### config.mk
export PLATFORM = ihp-sg13g2
export DESIGN_NAME = sqrt_reconstruct_seq
export DESIGN_NICKNAME = d
export VERILOG_FILES = /design/src/rtl/sqrt_pkg.sv /design/src/rtl/sqrt_reconstruct_seq.sv
export SDC_FILE = /design/constraint.sdc
export NUM_CORES = 1
export LEC_CHECK = 0
export BUFFER_PORTS_ARGS = -buffer_cell sg13g2_buf_2
export CAP_MARGIN = 15
export CORE_ASPECT_RATIO = 1.2
export CORE_MARGIN = 17
export CORE_UTILIZATION = 35
export DETAILED_ROUTE_END_ITERATION = 7
export PLACE_DENSITY = 0.58
export SETUP_SLACK_MARGIN = 0.1
export SYNTH_ARGS = -nofsm -noshare
export SYNTH_HDL_FRONTEND = slang
export SYNTH_SLANG_ARGS = --single-unit
### constraint.sdc
create_clock -name clk -period 4.45 [get_ports clk]
set_input_delay 0 -clock clk [delete_from_list [all_inputs] [get_ports clk]]
set_output_delay 0 -clock clk [all_outputs]
set_load 0.01 [all_outputs]
### src/rtl/sqrt_pkg.sv
// Shared constants and types for the square-root reconstruction stage.
//   SQRT_QW : root width
//   SQRT_RW : remainder width (QW+1)
//   SQRT_DW : radicand width (2*QW)
//   SQRT_AW : accumulator width (DW+2, wide enough for Q*Q + R without wrap)
//   SQRT_CW : bit-position counter width
package sqrt_pkg;

    localparam int unsigned SQRT_QW = 16;
    localparam int unsigned SQRT_RW = SQRT_QW + 1;
    localparam int unsigned SQRT_DW = 2 * SQRT_QW;
    localparam int unsigned SQRT_AW = SQRT_DW + 2;
    localparam int unsigned SQRT_CW = $clog2(SQRT_QW);

    typedef enum logic [1:0] {
        ST_IDLE,
        ST_BUSY,
        ST_DONE
    } sqrt_rec_state_t;

endpackage : sqrt_pkg

### src/rtl/sqrt_reconstruct_seq.sv
// Sequential radicand reconstruction: D = Q*Q + R using a radix-2 shift-add
// squarer that retires one multiplier bit per clock.
//
// Optional feature macro: SQRT_RANGE_CHECK_EN
//   defined   : out_err flags an illegal pair (R > 2*Q), captured at accept
//   undefined : no comparator, out_err is constant 0
//
// Ports
//   clk        clock, rising edge
//   rst        asynchronous active-high reset
//   in_valid   Q/R pair offered
//   in_ready   pair can be accepted (IDLE only)
//   in_q       root (QW bits)
//   in_r       remainder (RW bits)
//   out_valid  result held valid
//   out_ready  downstream accepts result
//   out_d      low DW bits of Q*Q + R
//   out_ovf    Q*Q + R does not fit in DW bits
//   out_err    illegal pair flag
module sqrt_reconstruct_seq
    import sqrt_pkg::*;
(
    input  logic               clk,
    input  logic               rst,
    input  logic               in_valid,
    output logic               in_ready,
    input  logic [SQRT_QW-1:0] in_q,
    input  logic [SQRT_RW-1:0] in_r,
    output logic               out_valid,
    input  logic               out_ready,
    output logic [SQRT_DW-1:0] out_d,
    output logic               out_ovf,
    output logic               out_err
);

    localparam int unsigned QW = SQRT_QW;
    localparam int unsigned DW = SQRT_DW;
    localparam int unsigned AW = SQRT_AW;
    localparam int unsigned CW = SQRT_CW;

    sqrt_rec_state_t state;
    sqrt_rec_state_t state_nxt;

    logic [QW-1:0] mcand;
    logic [QW-1:0] mplr;
    logic [AW-1:0] acc;
    logic [CW-1:0] cnt;

    logic          accept;
    logic          last_bit;
    logic          load_out;
    logic          in_ready_nxt;
    logic          out_valid_nxt;
    logic          err_c;
    logic [AW-1:0] addend;
    logic [AW-1:0] acc_sum;

    assign accept   = (state == ST_IDLE) && in_valid;
    assign last_bit = (cnt == CW'(QW - 1));

    // Illegal-pair detection, evaluated on the offered pair at accept
`ifdef SQRT_RANGE_CHECK_EN
    always_comb begin
        err_c = (in_r > {in_q, 1'b0});
    end
`else
    always_comb begin
        err_c = 1'b0;
    end
`endif

    // State register
    always_ff @(posedge clk or posedge rst) begin
        if (rst) begin
            state <= ST_IDLE;
        end else begin
            state <= state_nxt;
        end
    end

    // Next-state logic
    always_comb begin
        state_nxt = state;
        case (state)
            ST_IDLE: if (in_valid)  state_nxt = ST_BUSY;
            ST_BUSY: if (last_bit)  state_nxt = ST_DONE;
            ST_DONE: if (out_ready) state_nxt = ST_IDLE;
            default:                state_nxt = ST_IDLE;
        endcase
    end

    // Output decode; handshake flags follow the state being entered so they
    // can be registered without adding a cycle
    always_comb begin
        in_ready_nxt  = 1'b0;
        out_valid_nxt = 1'b0;
        load_out      = 1'b0;
        case (state_nxt)
            ST_IDLE: in_ready_nxt  = 1'b1;
            ST_DONE: out_valid_nxt = 1'b1;
            default: ;
        endcase
        if ((state == ST_BUSY) && (state_nxt == ST_DONE)) begin
            load_out = 1'b1;
        end
    end

    // Shift-add step: add the multiplicand weighted by the current bit position
    always_comb begin
        addend  = mplr[0] ? (AW'(mcand) << cnt) : '0;
        acc_sum = acc + addend;
    end

    // Datapath registers
    always_ff @(posedge clk or posedge rst) begin
        if (rst) begin
            mcand <= '0;
            mplr  <= '0;
            acc   <= '0;
            cnt   <= '0;
        end else if (accept) begin
            mcand <= in_q;
            mplr  <= in_q;
            acc   <= AW'(in_r);
            cnt   <= '0;
        end else if (state == ST_BUSY) begin
            acc   <= acc_sum;
            mplr  <= mplr >> 1;
            cnt   <= cnt + CW'(1);
        end
    end

    // Registered outputs; result fields are captured on the final BUSY edge
    // and held until the next pair completes
    always_ff @(posedge clk or posedge rst) begin
        if (rst) begin
            in_ready  <= 1'b1;
            out_valid <= 1'b0;
            out_d     <= '0;
            out_ovf   <= 1'b0;
            out_err   <= 1'b0;
        end else begin
            in_ready  <= in_ready_nxt;
            out_valid <= out_valid_nxt;
            if (load_out) begin
                out_d   <= acc_sum[DW-1:0];
                out_ovf <= |acc_sum[AW-1:DW];
            end
            if (accept) begin
                out_err <= err_c;
            end
        end
    end

endmodule : sqrt_reconstruct_seq

### ihp-sg13g2_excerpts/config.mk
# From ihp-sg13g2/config.mk (excerpt)
# A value set with ?= is a default, which the design's own settings replace.
export DONT_USE_CELLS += \
sg13g2_lgcp_1 \
sg13g2_sighold \
sg13g2_slgcp_1 \
sg13g2_dfrbp_2
export IO_PLACER_V ?= Metal2
export IO_PLACER_H ?= Metal3
export MIN_ROUTING_LAYER    ?= Metal2
export MAX_ROUTING_LAYER    ?= Metal5
### ihp-sg13g2_excerpts/tech.lef
# From ihp-sg13g2/lef/sg13g2_tech.lef (excerpt)
LAYER Metal2
  TYPE ROUTING ;
  DIRECTION VERTICAL ;
  PITCH 0.48 ;
  WIDTH 0.20 ;
END Metal2
LAYER Metal3
  TYPE ROUTING ;
  DIRECTION HORIZONTAL ;
  PITCH 0.42 ;
  WIDTH 0.20 ;
END Metal3
LAYER Metal4
  TYPE ROUTING ;
  DIRECTION VERTICAL ;
  PITCH 0.48 ;
  WIDTH 0.20 ;
END Metal4
LAYER Metal5
  TYPE ROUTING ;
  DIRECTION HORIZONTAL ;
  PITCH 0.42 ;
  WIDTH 0.20 ;
END Metal5
# From ihp-sg13g2/lef/sg13g2_stdcell.lef (excerpt)
SITE CoreSite
  CLASS CORE ;
  SIZE 0.48 BY 3.78 ;
END CoreSite
### ihp-sg13g2_excerpts/setRC.tcl
# From ihp-sg13g2/setRC.tcl (excerpt)
# Resistance in kohm and capacitance in pF, per um of wire. Final timing uses extracted values instead.
set_layer_rc -layer Metal2 -resistance 2.53519E-03 -capacitance 1.69121E-04
set_layer_rc -layer Metal3 -resistance 1.54329E-03 -capacitance 1.82832E-04
set_layer_rc -layer Metal4 -resistance 6.31424E-04 -capacitance 1.66454E-04
set_layer_rc -layer Metal5 -resistance 6.84051E-04 -capacitance 8.57431E-05
set_wire_rc -signal -resistance 2.07259E-03 -capacitance 1.73072E-04
set_wire_rc -clock -resistance 2.48603E-03 -capacitance 1.44812E-04
### ihp-sg13g2_excerpts/cells.lib
/* An excerpt, not the whole library; the values are those that the flow read. It holds, for a
   selection of cell families, the type with the most instances after synthesis of the first run.
   Some cells of the worst setup path after synthesis of the first run are included. Some of that
   path's arcs have their delay table, in full. Where several tables fit an arc's edges, the slowest
   sets its delay; tables that set no delay on this path are left out. Further tables are examples,
   with their first few index points only. Other cells, attributes and tables are omitted. */
/* ihp-sg13g2/lib/sg13g2_stdcell_typ_1p20V_25C.lib */
library (sg13g2_stdcell_typ_1p20V_25C) {
  delay_model : table_lookup;
  capacitive_load_unit (1,pf);
  leakage_power_unit : "1pW";
  time_unit : "1ns";
  voltage_unit : "1V";
  nom_temperature : 25;
  nom_voltage : 1.2;
  operating_conditions (sg13g2_stdcell_typ_1p20V_25C) {
    process : 1;
    temperature : 25;
    voltage : 1.2;
  }
  lu_table_template (TIMING_DELAY_7x7ds1) {
    variable_1 : input_net_transition;
    variable_2 : total_output_net_capacitance;
  }
  power_lut_template (passive_POWER_7x1ds1) {
    variable_1 : input_transition_time;
  }
  cell (sg13g2_a22oi_1) {
    area : 10.8486;
    pin (Y) {
      direction : "output";
      function : "!((A1*A2)+(B1*B2))";
      timing () {
        related_pin : "A1";
        timing_sense : negative_unate;
        timing_type : combinational;
        when : "(A2 * B1)";
        cell_fall (TIMING_DELAY_7x7ds1) {
          index_1 ("0.0186, 0.0966, 0.174, 0.3294, 0.6408, 1.263, 2.5074");
          index_2 ("0.001, 0.0234, 0.039, 0.0648, 0.108, 0.18, 0.3");
          values ( \
            "0.0444888, 0.13967, 0.203851, 0.309468, 0.486088, 0.779738, 1.26916", \
            "0.0760862, 0.181709, 0.246306, 0.351995, 0.528418, 0.822452, 1.31172", \
            "0.0964667, 0.219119, 0.286968, 0.394017, 0.570446, 0.864198, 1.35382", \
            "0.125164, 0.278817, 0.357611, 0.473245, 0.653671, 0.947439, 1.43627", \
            "0.165257, 0.368365, 0.467166, 0.605635, 0.80794, 1.11461, 1.60538", \
            "0.218782, 0.495993, 0.626001, 0.805434, 1.05386, 1.40935, 1.93562", \
            "0.289321, 0.667657, 0.847273, 1.08691, 1.41549, 1.86299, 2.49097" \
          );
        }
      }
    }
    pin (A1) {
      direction : "input";
      capacitance : 0.00310361;
    }
    pin (A2) {
      direction : "input";
      capacitance : 0.00309569;
    }
    pin (B1) {
      direction : "input";
      capacitance : 0.00303787;
    }
    pin (B2) {
      direction : "input";
      capacitance : 0.00301539;
    }
  }
  cell (sg13g2_and2_1) {
    area : 9.072;
    pin (X) {
      direction : "output";
      function : "(A*B)";
      timing () {
        related_pin : "B";
        timing_sense : positive_unate;
        timing_type : combinational;
        cell_fall (TIMING_DELAY_7x7ds1) {
          index_1 ("0.0186, 0.0966, 0.174, 0.3294, 0.6408, 1.263, 2.5074");
          index_2 ("0.001, 0.0234, 0.039, 0.0648, 0.108, 0.18, 0.3");
          values ( \
            "0.0614448, 0.117965, 0.153018, 0.210706, 0.306659, 0.466508, 0.732921", \
            "0.0973659, 0.155017, 0.190214, 0.247848, 0.344, 0.503835, 0.770086", \
            "0.120862, 0.179861, 0.215178, 0.272913, 0.36892, 0.528953, 0.795142", \
            "0.154212, 0.216689, 0.252002, 0.309939, 0.406068, 0.566132, 0.832455", \
            "0.199945, 0.269128, 0.304506, 0.362277, 0.458214, 0.618285, 0.88465", \
            "0.256306, 0.336777, 0.373573, 0.431159, 0.526749, 0.68673, 0.952606", \
            "0.325908, 0.424188, 0.463893, 0.524454, 0.62005, 0.77953, 1.04597" \
          );
        }
      }
    }
    pin (A) {
      direction : "input";
      capacitance : 0.00254256;
    }
    pin (B) {
      direction : "input";
      capacitance : 0.00253612;
    }
  }
  cell (sg13g2_buf_1) {
    area : 7.2576;
    pin (X) {
      direction : "output";
      function : "A";
      timing () {
        related_pin : "A";
        timing_sense : positive_unate;
        timing_type : combinational;
        cell_fall (TIMING_DELAY_7x7ds1) {
          index_1 ("0.0186, 0.0966, 0.174, 0.3294, 0.6408, 1.263, 2.5074");
          index_2 ("0.001, 0.0234, 0.039, 0.0648, 0.108, 0.18, 0.3");
          values ( \
            "0.0526983, 0.107891, 0.142774, 0.200168, 0.296146, 0.455843, 0.722237", \
            "0.0854813, 0.142136, 0.177085, 0.234525, 0.330515, 0.491617, 0.756459", \
            "0.105421, 0.163464, 0.198522, 0.256115, 0.352066, 0.511884, 0.778005", \
            "0.132725, 0.194589, 0.229552, 0.287209, 0.383192, 0.54323, 0.809102", \
            "0.16867, 0.237272, 0.27227, 0.32979, 0.425438, 0.585066, 0.851331", \
            "0.212305, 0.292907, 0.329177, 0.387075, 0.482603, 0.641712, 0.908017", \
            "0.262584, 0.362418, 0.402889, 0.463657, 0.559591, 0.719389, 0.985341" \
          );
        }
      }
    }
    pin (A) {
      direction : "input";
      capacitance : 0.00226339;
    }
  }
  cell (sg13g2_dfrbpq_1) {
    area : 48.9888;
    cell_leakage_power : 510.516;
    pin (Q) {
      direction : "output";
      function : "IQ";
    }
    pin (CLK) {
      direction : "input";
      capacitance : 0.00276968;
      internal_power () {
        rise_power (passive_POWER_7x1ds1) {
          index_1 ("0.0186, 0.0966");
          values ( \
            "0.0110468, 0.0106605" \
          );
        }
      }
    }
    pin (D) {
      direction : "input";
      capacitance : 0.00141962;
    }
    pin (RESET_B) {
      direction : "input";
      capacitance : 0.00508666;
    }
    ff (IQ,IQN) {
      clear : "RESET_B'";
      clocked_on : "CLK";
      next_state : "D";
    }
  }
  cell (sg13g2_nand2_1) {
    area : 7.2576;
    cell_leakage_power : 81.2456;
    pin (Y) {
      direction : "output";
      function : "!(A*B)";
    }
    pin (A) {
      direction : "input";
      capacitance : 0.00288593;
    }
    pin (B) {
      direction : "input";
      capacitance : 0.00297812;
    }
  }
  cell (sg13g2_o21ai_1) {
    area : 9.072;
    cell_leakage_power : 126.64;
    pin (Y) {
      direction : "output";
      function : "!((A1+A2)*B1)";
    }
    pin (A1) {
      direction : "input";
      capacitance : 0.00337155;
    }
    pin (A2) {
      direction : "input";
      capacitance : 0.0033406;
    }
    pin (B1) {
      direction : "input";
      capacitance : 0.00320963;
    }
  }
}
# Cells and area after synthesis of the first run, for the excerpt's cell types
# synth_cell_usage
cell	n	total_area_um2
o21ai_1	113	1025.1
dfrbpq_1	106	5192.8
nand2_1	103	747.5
buf_1	64	464.5
a22oi_1	60	650.9
and2_1	34	308.4
types not in the excerpt (34)	472	5731.7
all cells	952	14121.0

# Slew, load and delay along the worst setup path after synthesis of the first run
# No wires, ideal clock.
# synth_launch
kind	reg-to-reg
launch_clock_arrival_ns	0.0000
# synth_arcs
cell	arc	edges	input_slew_ns	fanout	load_cap_pF	arc_delay_ns	out_arrival_ns
dfrbpq_1	CLK to Q	rise to rise	0.0000	1	0.0173	0.1948	0.1948
buf_16	A to X	rise to rise	0.0798	8	0.0518	0.0957	0.2906
buf_16	A to X	rise to rise	0.0294	10	0.0421	0.0694	0.3599
mux2_2	S to X	rise to fall	0.0249	5	0.0140	0.1850	0.5449
mux4_1	A3 to X	fall to fall	0.0534	2	0.0050	0.1996	0.7445
and2_1	B to X	fall to fall	0.0447	1	0.0026	0.0774	0.8220
a21o_1	B1 to X	fall to fall	0.0206	1	0.0022	0.0945	0.9165
buf_1	A to X	fall to fall	0.0260	5	0.0159	0.0926	1.0091
xnor2_1	B to Y	fall to fall	0.0581	1	0.0024	0.0940	1.1031
or4_1	C to X	fall to fall	0.0427	2	0.0046	0.1880	1.2911
or4_2	D to X	fall to fall	0.0471	4	0.0111	0.2194	1.5106
nand4_1	A to Y	fall to rise	0.0656	1	0.0031	0.0496	1.5601
nand4_1	C to Y	rise to fall	0.0395	3	0.0083	0.1445	1.7046
nand4_1	C to Y	fall to rise	0.1398	4	0.0119	0.1170	1.8216
a22oi_1	A1 to Y	rise to fall	0.0903	1	0.0026	0.0809	1.9025
buf_2	A to X	fall to fall	0.0591	6	0.0200	0.1057	2.0082
o21ai_1	A1 to Y	fall to rise	0.0443	1	0.0052	0.1060	2.1142
xor2_1	B to X	rise to rise	0.0932	2	0.0102	0.1584	2.2726
mux2_1	S to X	rise to fall	0.1242	1	0.0028	0.1848	2.4574
a21o_1	A2 to X	fall to fall	0.0365	1	0.0014	0.1090	2.5664
# synth_capture
arrival_time_ns	2.5664
required_time_ns	4.3311
slack_ns	1.7647

==> impl_metrics.json, run 1 <==
{
  "die_area_um2": 55220,
  "final_layout_size_suffix_gt1_share_pct": 9.337,
  "postCtsResizedCells": 0,
  "io_pins": 73,
  "swShare_pct": 34.15,
  "seqCellArea_um2": 5193,
  "end_kind": "flip-flop",
  "coreArea_um2": 39400,
  "numCtsBuffers": 17,
  "pwr-share-clk_pct": 16.0,
  "internal-power_w": 0.003423,
  "criticalPathCategory": "reg2reg",
  "antennaDiodeCount": 0,
  "place_congestion": 0.4822,
  "postCtsSetupBuffers": 0,
  "hp-class": "in2reg",
  "drtPass1Iterations": 5,
  "fin_area_um2": 15840,
  "std_cell_rows": 57,
  "p_sw_w": 0.001776,
  "setup_tns_ns": 0,
  "fin_ws_ns": 0.9098,
  "wl_per_cell_um": 27.95,
  "dp_hpwl_mm": 23.58,
  "gr-usage-metal3_pct": 11.76,
  "clk_pin_slew_ns": 0.03,
  "drv_fanout": 1,
  "crit_chain": "buf_1 -> buf_1 -> buf_1 -> mux2_2 -> mux2_1 -> a221oi_1 -> or3_1 -> nand3_1 -> or3_1 -> a21oi_2 -> nand4_1 -> nand4_1 -> nand4_1 -> a22oi_1 -> a21o_1 -> nand3b_1 -> a21oi_1 -> a221oi_1",
  "cts-root-buf": "buf_8",
  "clock_latency_ns": 0.30,
  "max_cap_viol_count": 0,
  "pwr-share-seq_pct": 40.7,
  "clock_skew_ns": 0.003367,
  "finalWirelength_mm": 29.93,
  "grt_overflow_total": 0,
  "period_share_pct": 79.56,
  "route.metal4.wl_um": 928,
  "nWellTaps": 0,
  "grt_use_metal4_pct": 0.04770,
  "setup_viol": 0,
  "status": "finished, violations left",
  "initial_core_util_pct": 35.84,
  "grt_max_degree": 17,
  "busiest_layer": "Metal2",
  "grt_pass1_wl_mm": 47.67,
  "synth.avg_cell_area_um2": 14.84,
  "synth-seq-cells": 106,
  "hold_viol": 0,
  "antenna_found_initial": 0,
  "rsz0062_at_grt": "false",
  "syn-instance-count": 952,
  "placed_area_um2": 14500,
  "max_stage_delay_ns": 0.36,
  "nNetsFinal": 1104,
  "io_buffers": 71,
  "drtIter0Drc": 322,
  "cp_slowest_cell": "a221oi_1",
  "drv_slew": 0,
  "pre_cts_slack_ns": 0.9382,
  "grt.total_usage_pct": 7.297,
  "detail-route-antenna-nets": 0,
  "violations": "fanout limit",
  "irDropWorstVdd_mv": 4.415,
  "metal2_length_mm": 15.34,
  "post-route-min-period_ns": 3.540,
  "cp.required_ns": 4.61,
  "multi_input_area_um2": 7851,
  "power.static_leakage_nw": 1549,
  "vias_per_cell": 6.617,
  "grt_pass1_vias": 7317,
  "maxSlewHeadroom_pct": 78.06,
  "start_kind": "flip-flop",
  "p_total_w": 0.005201,
  "synth.net_count": 989,
  "yosys_warnings": 1,
  "ys_types": 40,
  "p_per_area_nw_per_um2": 328.3,
  "cts_tree": "done",
  "syn-cell-area_um2": 14120,
  "cp.arrival_ns": 3.70,
  "path_max_fanout": 7,
  "tightest_slew_ns": 0.5502,
  "die_width_um": 217.4,
  "yosysSeqAreaShare_pct": 36.77,
  "metal3_length_mm": 13.64,
  "clkSinkCount": 106,
  "cts_buffer_depth": 2,
  "vias": 7087,
  "postCtsHoldBufs": 34,
  "fmax_mhz": 282.5,
  "metal2_usage_pct": 18.07,
  "drc": 0,
  "htreeDepth": 4,
  "die_h_um": 254.1,
  "num-fill-cells": 2511,
  "area_growth_pct": 12.17,
  "pwr-share-comb_pct": 43.3
}
[cell families (layout without fill, tap and decap cells)]
| kind of cell | Yosys count | after routing | synth area share [%] |
|---|---|---|---|
| xor+xnor | 52 | 52 | 5.345 |
| flops | 106 | 106 | 36.77 |
| other cells | 1 | 1 | 0.05140 |
| mux | 69 | 69 | 10.86 |
| buf+inv | 130 | 249 | 7.594 |
| compound gates | 247 | 247 | 17.63 |
| simple gates | 347 | 347 | 21.75 |
[Yosys cell counts (all sizes together)]
cell type  instances  area [um2]
a221oi            12       174.2
nand3b             6       76.20
xor2              14       203.2
nand3             30       272.2
nand2b            23       208.7
dfrbpq           106        5193
a21o              18       228.6
or4                3       45.36
inv               39       214.1
mux2              55       999.7
a21oi             44       410.1
a22oi             60       650.9
and4               2       29.03
or3                5       63.50
and2              34       308.4
nand4             20       217.7
nor4               9       119.8
mux4              14       533.4
nand2            103       747.5
and3               9       114.3
o21ai            113        1025
nor3              28       275.8
nor2b             14       130.6
nor2              52       381.0
xnor2             38       551.6
tielo              1       7.258
or2                9       81.65
buf               91       858.2
[path summary, 6_finish.rpt]
path	from	cells past startpoint	endpoint	slack [ns]
min in group asynchronous	rst	2	out_d[30]$_DFFE_PP0P_	0.10
max in group asynchronous	rst	6	out_d[10]$_DFFE_PP0P_	3.35
worst min register to register	out_d[8]$_DFFE_PP0P_	2	out_d[8]$_DFFE_PP0P_	0.28
worst max-delay path	cnt[1]$_DFFE_PP0P_	18	out_ovf$_DFFE_PP0P_	0.91
worst min-delay path	in_valid	4	mplr[14]$_DFFE_PP0P_	0.07
worst max register to register	cnt[1]$_DFFE_PP0P_	18	out_ovf$_DFFE_PP0P_	0.91
[critical path, delay by kind of cell (launching register included)]
family                 cells  cell delay (ns)
AO/OA/AOI/OAI              6             1.08
multiplexers               2             0.39
buffers and inverters      3             0.52
AND/OR/NAND/NOR            7             1.19
flip-flops                 1             0.23
[layout by cell type (no fill, tap or decap), drive strengths merged, types with 14 or more instances in the layout]
master and instances:
buf 170, o21ai 113, dfrbpq 106, nand2 103, a22oi 60, mux2 55
nor2 52, inv 45, a21oi 44, xnor2 38, and2 34, dlygate4sd3 34
nand3 30, nor3 28, nand2b 23, nand4 20, a21o 18, mux4 14
xor2 14, nor2b 14
[sequential cells by signal, summed over array words and instances (netlist names)]
| signal | count |
|---|---|
| out_ovf | 1 |
| out_valid | 1 |
| in_ready | 1 |
| cnt | 4 |
| state | 1 |
| acc | 34 |
| mcand | 16 |
| out_d | 32 |
| mplr | 16 |
[power by group through the flow]
stage          registers, W  logic [W]  clock network (W)
2_1_floorplan       0.00203    0.00185                  0
3_3_place_gp        0.00213    0.00221                  0
3_5_place_dp        0.00213    0.00223                  0
4_1_cts             0.00212    0.00225           0.000857
5_1_grt             0.00216    0.00249           0.000892
6_report            0.00212    0.00225           0.000834
[cell type report]
cell class / instances / area share [%]
clock inverters: 6 / 0.2062
tie cells: 1 / 0.04581
flip-flops and latches: 106 / 32.78
repair buffers: 187 / 11.33
inverters: 39 / 1.352
clock buffers: 17 / 4.730
multi-input cells: 715 / 49.56
[metal layers]
layer,share of wire [%],up-vias
Metal5,0.070,-
Metal2,51,3269
Metal3,46,140
Metal1,-,3674
Metal4,3.1,4
[stage by stage]
step | utilization, % | hold slack [ns] | instances
2_1_floorplan | - | 0.09557 | 952
3_3_place_gp | 36.81 | 0.1887 | 1014
3_5_place_dp | 36.81 | 0.1872 | 1014
4_1_cts | 40.20 | 0.05565 | 1071
5_1_grt | 40.20 | 0.07021 | 1071
6_report | 40.20 | 0.07093 | 1071
(Power assumes the default switching activity.)
==> inputs of run 2 (changes only) <==
==> constraint.sdc (replaced) <==
create_clock -name clk -period 3.6 [get_ports clk]
set_input_delay 0 -clock clk [delete_from_list [all_inputs] [get_ports clk]]
set_output_delay 0 -clock clk [all_outputs]
set_load 0.01 [all_outputs]
==> run 2 against run 1 <==
Effect of this change:
- the run still ends with fanout limit unresolved
- flip-flop and latch count stayed put
- total power increased by 25%
- hold slack better by 0.097 ns
- highest routed layer is now Metal4
- cell count grew 1.6%
- count of clock-buffer cells in the layout did not move
- critical path type unchanged
- via count rose by 1.2%
- register-to-register slack lost 0.56 ns
==> impl_metrics.json, run 2 (same netlist as run 1, synthesis figures left out) <==
{
  "crit_top_cell": "nand4_1",
  "hold_viol": 0,
  "cts-root-buf": "buf_8",
  "place_congestion": 0.4912,
  "setup_tns_ns": 0,
  "drtIter0Drc": 301,
  "clock_latency_ns": 0.31,
  "initial_core_util_pct": 35.84,
  "grt.total_usage_pct": 7.302,
  "cp_slowest_cell": "a22oi_1",
  "die_area_um2": 55220,
  "drv_slew": 0,
  "finalWirelength_mm": 30.33,
  "dp_hpwl_mm": 23.65,
  "reg2reg_depth": 17,
  "die_width_um": 217.4,
  "antennaDiodeCount": 0,
  "period_share_pct": 90.33,
  "p_per_area_nw_per_um2": 405.1,
  "route.metal4.wl_um": 728,
  "setup.worst_path.end": "acc[29]$_DFFE_PP0P_",
  "coreArea_um2": 39400,
  "detail-route-antenna-nets": 0,
  "max_cap_viol_count": 0,
  "maxSlewHeadroom_pct": 72.36,
  "tightest_slew_ns": 0.6929,
  "cts_buffer_depth": 2,
  "cp.arrival_ns": 3.44,
  "io_pins": 73,
  "die_h_um": 254.1,
  "wl_per_cell_um": 27.88,
  "nWellTaps": 0,
  "top_register": "acc",
  "placed_area_um2": 14580,
  "pwr-share-seq_pct": 40.6,
  "grt_max_degree": 17,
  "metal3_length_mm": 13.65,
  "grt_pass1_vias": 7332,
  "pwr-share-comb_pct": 43.5,
  "violations": "fanout limit",
  "final_layout_size_suffix_gt1_share_pct": 10.02,
  "metal2_length_mm": 15.96,
  "area_growth_pct": 13.27,
  "end_kind": "flip-flop",
  "layout_common_cells": "o21ai_1 (113), dfrbpq_1 (105), nand2_1 (103)",
  "drtPass1Iterations": 4,
  "cp.required_ns": 3.79,
  "final-instance-count-excl-fill": 1088,
  "std_cell_rows": 57,
  "criticalPathCategory": "reg2reg",
  "max_stage_delay_ns": 0.29,
  "grt_pass1_wl_mm": 47.47,
  "clk_pin_slew_ns": 0.03,
  "clkSinkCount": 106,
  "numCtsBuffers": 17,
  "drc": 0,
  "io_buffers": 71,
  "fin_area_um2": 16000,
  "rr_endpoint": "acc[29]$_DFFE_PP0P_",
  "dp_cells": 1023,
  "vias_per_cell": 6.592,
  "antenna_found_initial": 0,
  "grt_overflow_total": 0,
  "path_max_fanout": 8,
  "hold_slack_ns": 0.1684,
  "drv_fanout": 1,
  "post-route-min-period_ns": 3.252,
  "setup_viol": 0,
  "startpoint": "cnt[1]$_DFFE_PP0P_",
  "internal-power_w": 0.004263,
  "status": "finished, violations left",
  "start_kind": "flip-flop",
  "cts_tree": "done",
  "p_sw_w": 0.002216,
  "reg2reg_slack_ns": 0.35,
  "nNetsFinal": 1121,
  "r2r_start": "cnt[1]$_DFFE_PP0P_",
  "htreeDepth": 4,
  "power.static_leakage_nw": 1540,
  "swShare_pct": 34.19,
  "rsz0062_at_grt": "false",
  "fmax_mhz": 307.5,
  "pwr-share-clk_pct": 15.9,
  "final_common_cell": "o21ai_1",
  "largestRegisters": "acc (34), out_d (32)",
  "irDropWorstVdd_mv": 16.46,
  "crit_chain": "buf_4 -> buf_1 -> mux2_2 -> mux4_1 -> a221oi_1 -> or3_1 -> nand3_1 -> or3_1 -> a21oi_2 -> nand4_1 -> nand4_1 -> nand4_1 -> a22oi_1 -> o21ai_1 -> xor2_1 -> mux2_1 -> a21o_1",
  "vias": 7172,
  "top_layer_used": "Metal4",
  "hp-class": "in2reg",
  "clock_skew_ns": 0.007016,
  "largest_register_ffs": 34
}
-- run 2: worst min-delay path by stage --
| stage | startpoint | endpoint | slack, ns | cells after the start |
|---|---|---|---|---|
| finish | in_valid | acc[20]$_DFFE_PP0P_ | 0.17 | 4 |
| global route | rst | acc[26]$_DFFE_PP0P_ | 0.19 | 3 |
| CTS | in_valid | acc[21]$_DFFE_PP0P_ | 0.16 | 4 |
| detailed placement | in_q[0] | mcand[0]$_DFFE_PP0P_ | 0.18 | 3 |
| global placement | in_q[0] | mcand[0]$_DFFE_PP0P_ | 0.18 | 3 |
| floorplan | in_q[0] | mcand[0]$_DFFE_PP0P_ | 0.1 | 2 |
-- run 2: cell type report --
| type | count | area (um2) |
|---|---|---|
| fillers | 2504 | 23410 |
| multi-input cells | 715 | 7851 |
| flip-flops and latches | 106 | 5195 |
| repair buffers | 204 | 1949 |
| clock buffers | 17 | 749.3 |
| inverters | 39 | 214.1 |
| clock inverters | 6 | 32.66 |
| tie cells | 1 | 7.258 |
-- run 2: power groups by stage --
stage	Clock [W]	Combinational [W]	Sequential (W)
floorplan	0	0.00228	0.00251
global placement	0	0.00273	0.00264
detailed placement	0	0.00276	0.00265
CTS	0.00106	0.00279	0.00263
global route	0.00110	0.00311	0.00269
finish	0.00103	0.00282	0.00263
-- run 2: metrics by stage --
step / total power, W / util (%) / worst slack [ns]
CTS: 0.006480 / 40.41 / 0.2939
detailed placement: 0.005404 / 37.01 / 0.3127
floorplan: 0.004790 / - / 0.9147
global route: 0.006897 / 40.60 / 0.1441
finish: 0.006480 / 40.60 / 0.3481
global placement: 0.005371 / 37.01 / 0.3935
-- run 2: worst max-delay path: cells and delay by family, from the launching register on --
family	cells	cell delay [ns]
flops	1	0.24
buf+inv	2	0.29
mux	3	0.66
compound gates	5	0.83
simple gates	6	0.99
xor+xnor	1	0.15
-- run 2: per-layer routing --
layer | GRT usage (%) | vias up
Metal2 | 18.23 | 3334
Metal1 | - | 3711
Metal5 | 0 | -
Metal3 | 11.69 | 127
Metal4 | 0 | 0
-- run 2: timing repair --
item                                   CTS  global route
endpoints found under the hold margin   50             0
setup endpoints to repair                0             8
setup buffers                            0             8
resized for setup                        0             2
hold buffers                            34             0
==> inputs of run 3 (changes only) <==
--- a/config.mk
+++ b/config.mk
@@ -5,13 +5,14 @@
 export SDC_FILE = /design/constraint.sdc
 export NUM_CORES = 1
 export LEC_CHECK = 0
+export ABC_AREA = 1
 export BUFFER_PORTS_ARGS = -buffer_cell sg13g2_buf_2
 export CAP_MARGIN = 15
 export CORE_ASPECT_RATIO = 1.2
 export CORE_MARGIN = 17
-export CORE_UTILIZATION = 35
+export CORE_UTILIZATION = 55
 export DETAILED_ROUTE_END_ITERATION = 7
-export PLACE_DENSITY = 0.58
+export PLACE_DENSITY = 0.83
 export SETUP_SLACK_MARGIN = 0.1
 export SYNTH_ARGS = -nofsm -noshare
 export SYNTH_HDL_FRONTEND = slang
==> run 3 against run 2 <==
Effect of this change:
- the flow still finishes with violations (fanout limit)
- global-route usage increased by 2.1 points
- critical path depth increased by 14
- count of clock-buffer cells in the layout unchanged
- die area decreased by 41%
- highest routed layer is now Metal5
==> impl_metrics.json, run 3 <==
{
  "std_cell_rows": 41,
  "die_width_um": 167.7,
  "tightest_slew_ns": 0.4311,
  "irDropWorstVdd_mv": 5.325,
  "die_area_um2": 32620,
  "num-fill-cells": 1053,
  "maxSlewHeadroom_pct": 82.81,
  "rsz0062_at_grt": "false",
  "drv_slew": 0,
  "max_stage_delay_ns": 0.24,
  "cts_tree": "done",
  "grt_pass1_vias": 6085,
  "io_buffers": 71,
  "setup_viol": 0,
  "layout_common_cells": "nand2_1 (199), dfrbpq_1 (106), o21ai_1 (102)",
  "drv_fanout": 1,
  "end_kind": "flip-flop",
  "vias_per_cell": 5.872,
  "power.static_leakage_nw": 512.2,
  "ys_types": 33,
  "syn-instance-count": 884,
  "cp.required_ns": 3.79,
  "yosys_warnings": 1,
  "status": "finished, violations left",
  "synth_top_flop_cell": "dfrbpq_1",
  "postCtsSetupBuffers": 0,
  "yosys.area.top_type": "dfrbpq_1",
  "finalWirelength_mm": 22.41,
  "die_h_um": 194.5,
  "top_register": "acc",
  "clk_pin_slew_ns": 0.03,
  "crit_top_cell": "nand2_2",
  "grt_overflow_total": 0,
  "numCtsBuffers": 17,
  "synth.net_count": 921,
  "ys_top_cells_by_count": "nand2_1 (199), dfrbpq_1 (106), o21ai_1 (102), inv_1 (91), nor2_1 (78)",
  "clkSinkCount": 106,
  "hp-class": "in2async",
  "clock_skew_ns": 0.009082,
  "dp_cells": 983,
  "period_share_pct": 85.77,
  "fmax_mhz": 323.9,
  "yosysSeqAreaShare_pct": 44.00,
  "seqCellArea_um2": 5193,
  "drtPass1Iterations": 5,
  "largestRegisters": "acc (34), out_d (32)",
  "setup_tns_ns": 0,
  "nNetsFinal": 1073,
  "coreArea_um2": 20680,
  "synth.top_cell.area_share_pct": 44.00,
  "cts-root-buf": "buf_8",
  "dp_hpwl_mm": 17.48,
  "violations": "fanout limit",
  "p_per_area_nw_per_um2": 420.6,
  "multi_input_area_um2": 5694,
  "nWellTaps": 0,
  "antennaDiodeCount": 0,
  "post-route-min-period_ns": 3.088,
  "htreeDepth": 4,
  "max_cap_viol_count": 0,
  "cp_slowest_cell": "dfrbpq_1",
  "criticalPathCategory": "reg2reg",
  "syn-cell-area_um2": 11800,
  "area_growth_pct": 17.89,
  "post-route-util_pct": 67.28,
  "io_pins": 73,
  "synthTopCellsByArea": "dfrbpq_1 (44%), nand2_1 (12%), o21ai_1 (7.8%)",
  "grt_pass1_wl_mm": 36.53,
  "synth-seq-cells": 106,
  "place_congestion": 0.5027,
  "final_layout_size_suffix_gt1_share_pct": 11.63,
  "clock_latency_ns": 0.30,
  "hold_slack_ns": 0.01694,
  "grt.total_usage_pct": 9.363,
  "final_common_cell": "nand2_1",
  "grt_max_degree": 17,
  "cts_buffer_depth": 2,
  "largest_register_ffs": 34,
  "final-instance-count-excl-fill": 1040,
  "postCtsResizedCells": 0,
  "antenna_found_initial": 0,
  "postCtsHoldBufs": 34,
  "vias": 6107,
  "p_total_w": 0.005853,
  "hold_viol": 0,
  "wl_per_cell_um": 21.55,
  "cp.arrival_ns": 3.27,
  "synth.avg_cell_area_um2": 13.35,
  "detail-route-antenna-nets": 0,
  "initial_core_util_pct": 57.07,
  "drc": 0,
  "synth_most_common_cell": "nand2_1",
  "path_max_fanout": 7,
  "drtIter0Drc": 321,
  "start_kind": "flip-flop"
}
[run 3: cell types whose count changed in the layout (fill, tap and decap cells not counted), sizes merged, moves of 28 or more]
cell / change
nor2: +28
buf: -30
inv: +57
a22oi: -56
nand2: +115
mux2: -45
[run 3: report_power, final]
| group | internal (W) | switching [W] | total (W) |
|---|---|---|---|
| sequential | 0.00234 | 0.000190 | 0.00253 |
| clock | 0.000670 | 0.000345 | 0.00102 |
| combinational | 0.000888 | 0.00142 | 0.00231 |
[run 3: worst max-delay path: cells and delay by family (launching register included)]
family,cells,cell delay (ns)
buffers and inverters,2,0.35
AO/OA/AOI/OAI,3,0.25
flip-flops,1,0.24
AND/OR/NAND/NOR,26,2.15
[run 3: path summary, 6_finish.rpt]
kind | endpoint | from | depth (start not counted) | slack [ns]
max in group asynchronous | acc[15]$_DFFE_PP0P_ | rst | 6 | 2.64
min reg2reg | cnt[3]$_DFFE_PP0P_ | state[0]$_DFF_PP0_ | 2 | 0.30
max | acc[33]$_DFFE_PP0P_ | cnt[0]$_DFFE_PP0P_ | 31 | 0.51
min | out_valid$_DFF_PP0_ | rst | 2 | 0.02
max reg2reg | acc[33]$_DFFE_PP0P_ | cnt[0]$_DFFE_PP0P_ | 31 | 0.51
min in group clk | acc[8]$_DFFE_PP0P_ | in_valid | 6 | 0.18
[run 3: per-stage QoR]
step	cell area, um2	worst slack [ns]
after floorplan	11800	1.140
after global placement	12580	0.7684
after detailed placement	12580	0.5945
after CTS	13910	0.5842
after global routing	13910	0.1918
final	13910	0.5123
[run 3: routing by layer]
metal   GRT usage (%)  wire length [um]
Metal2          23.55             11990
Metal3          14.82              9782
Metal4        0.01366               620
Metal5              0                20
[run 3: cell type report]
type	count	share of cell area, %
clock buffer	17	5.385
clock inverter	6	0.2347
inverter	96	3.847
multi-input combinational	640	40.92
sequential	106	37.32
tie	1	0.05216
timing repair buffer	174	12.24
[run 3: logic make-up after synthesis]
kind of cell,synth area share [%]
other,0.06149
xor gates and xnor gates,3.690
AOI/OAI and AO/OA,15.00
and+or+nand+nor,28.01
buffers and inverters,7.702
muxes,1.537
DFF,44.00
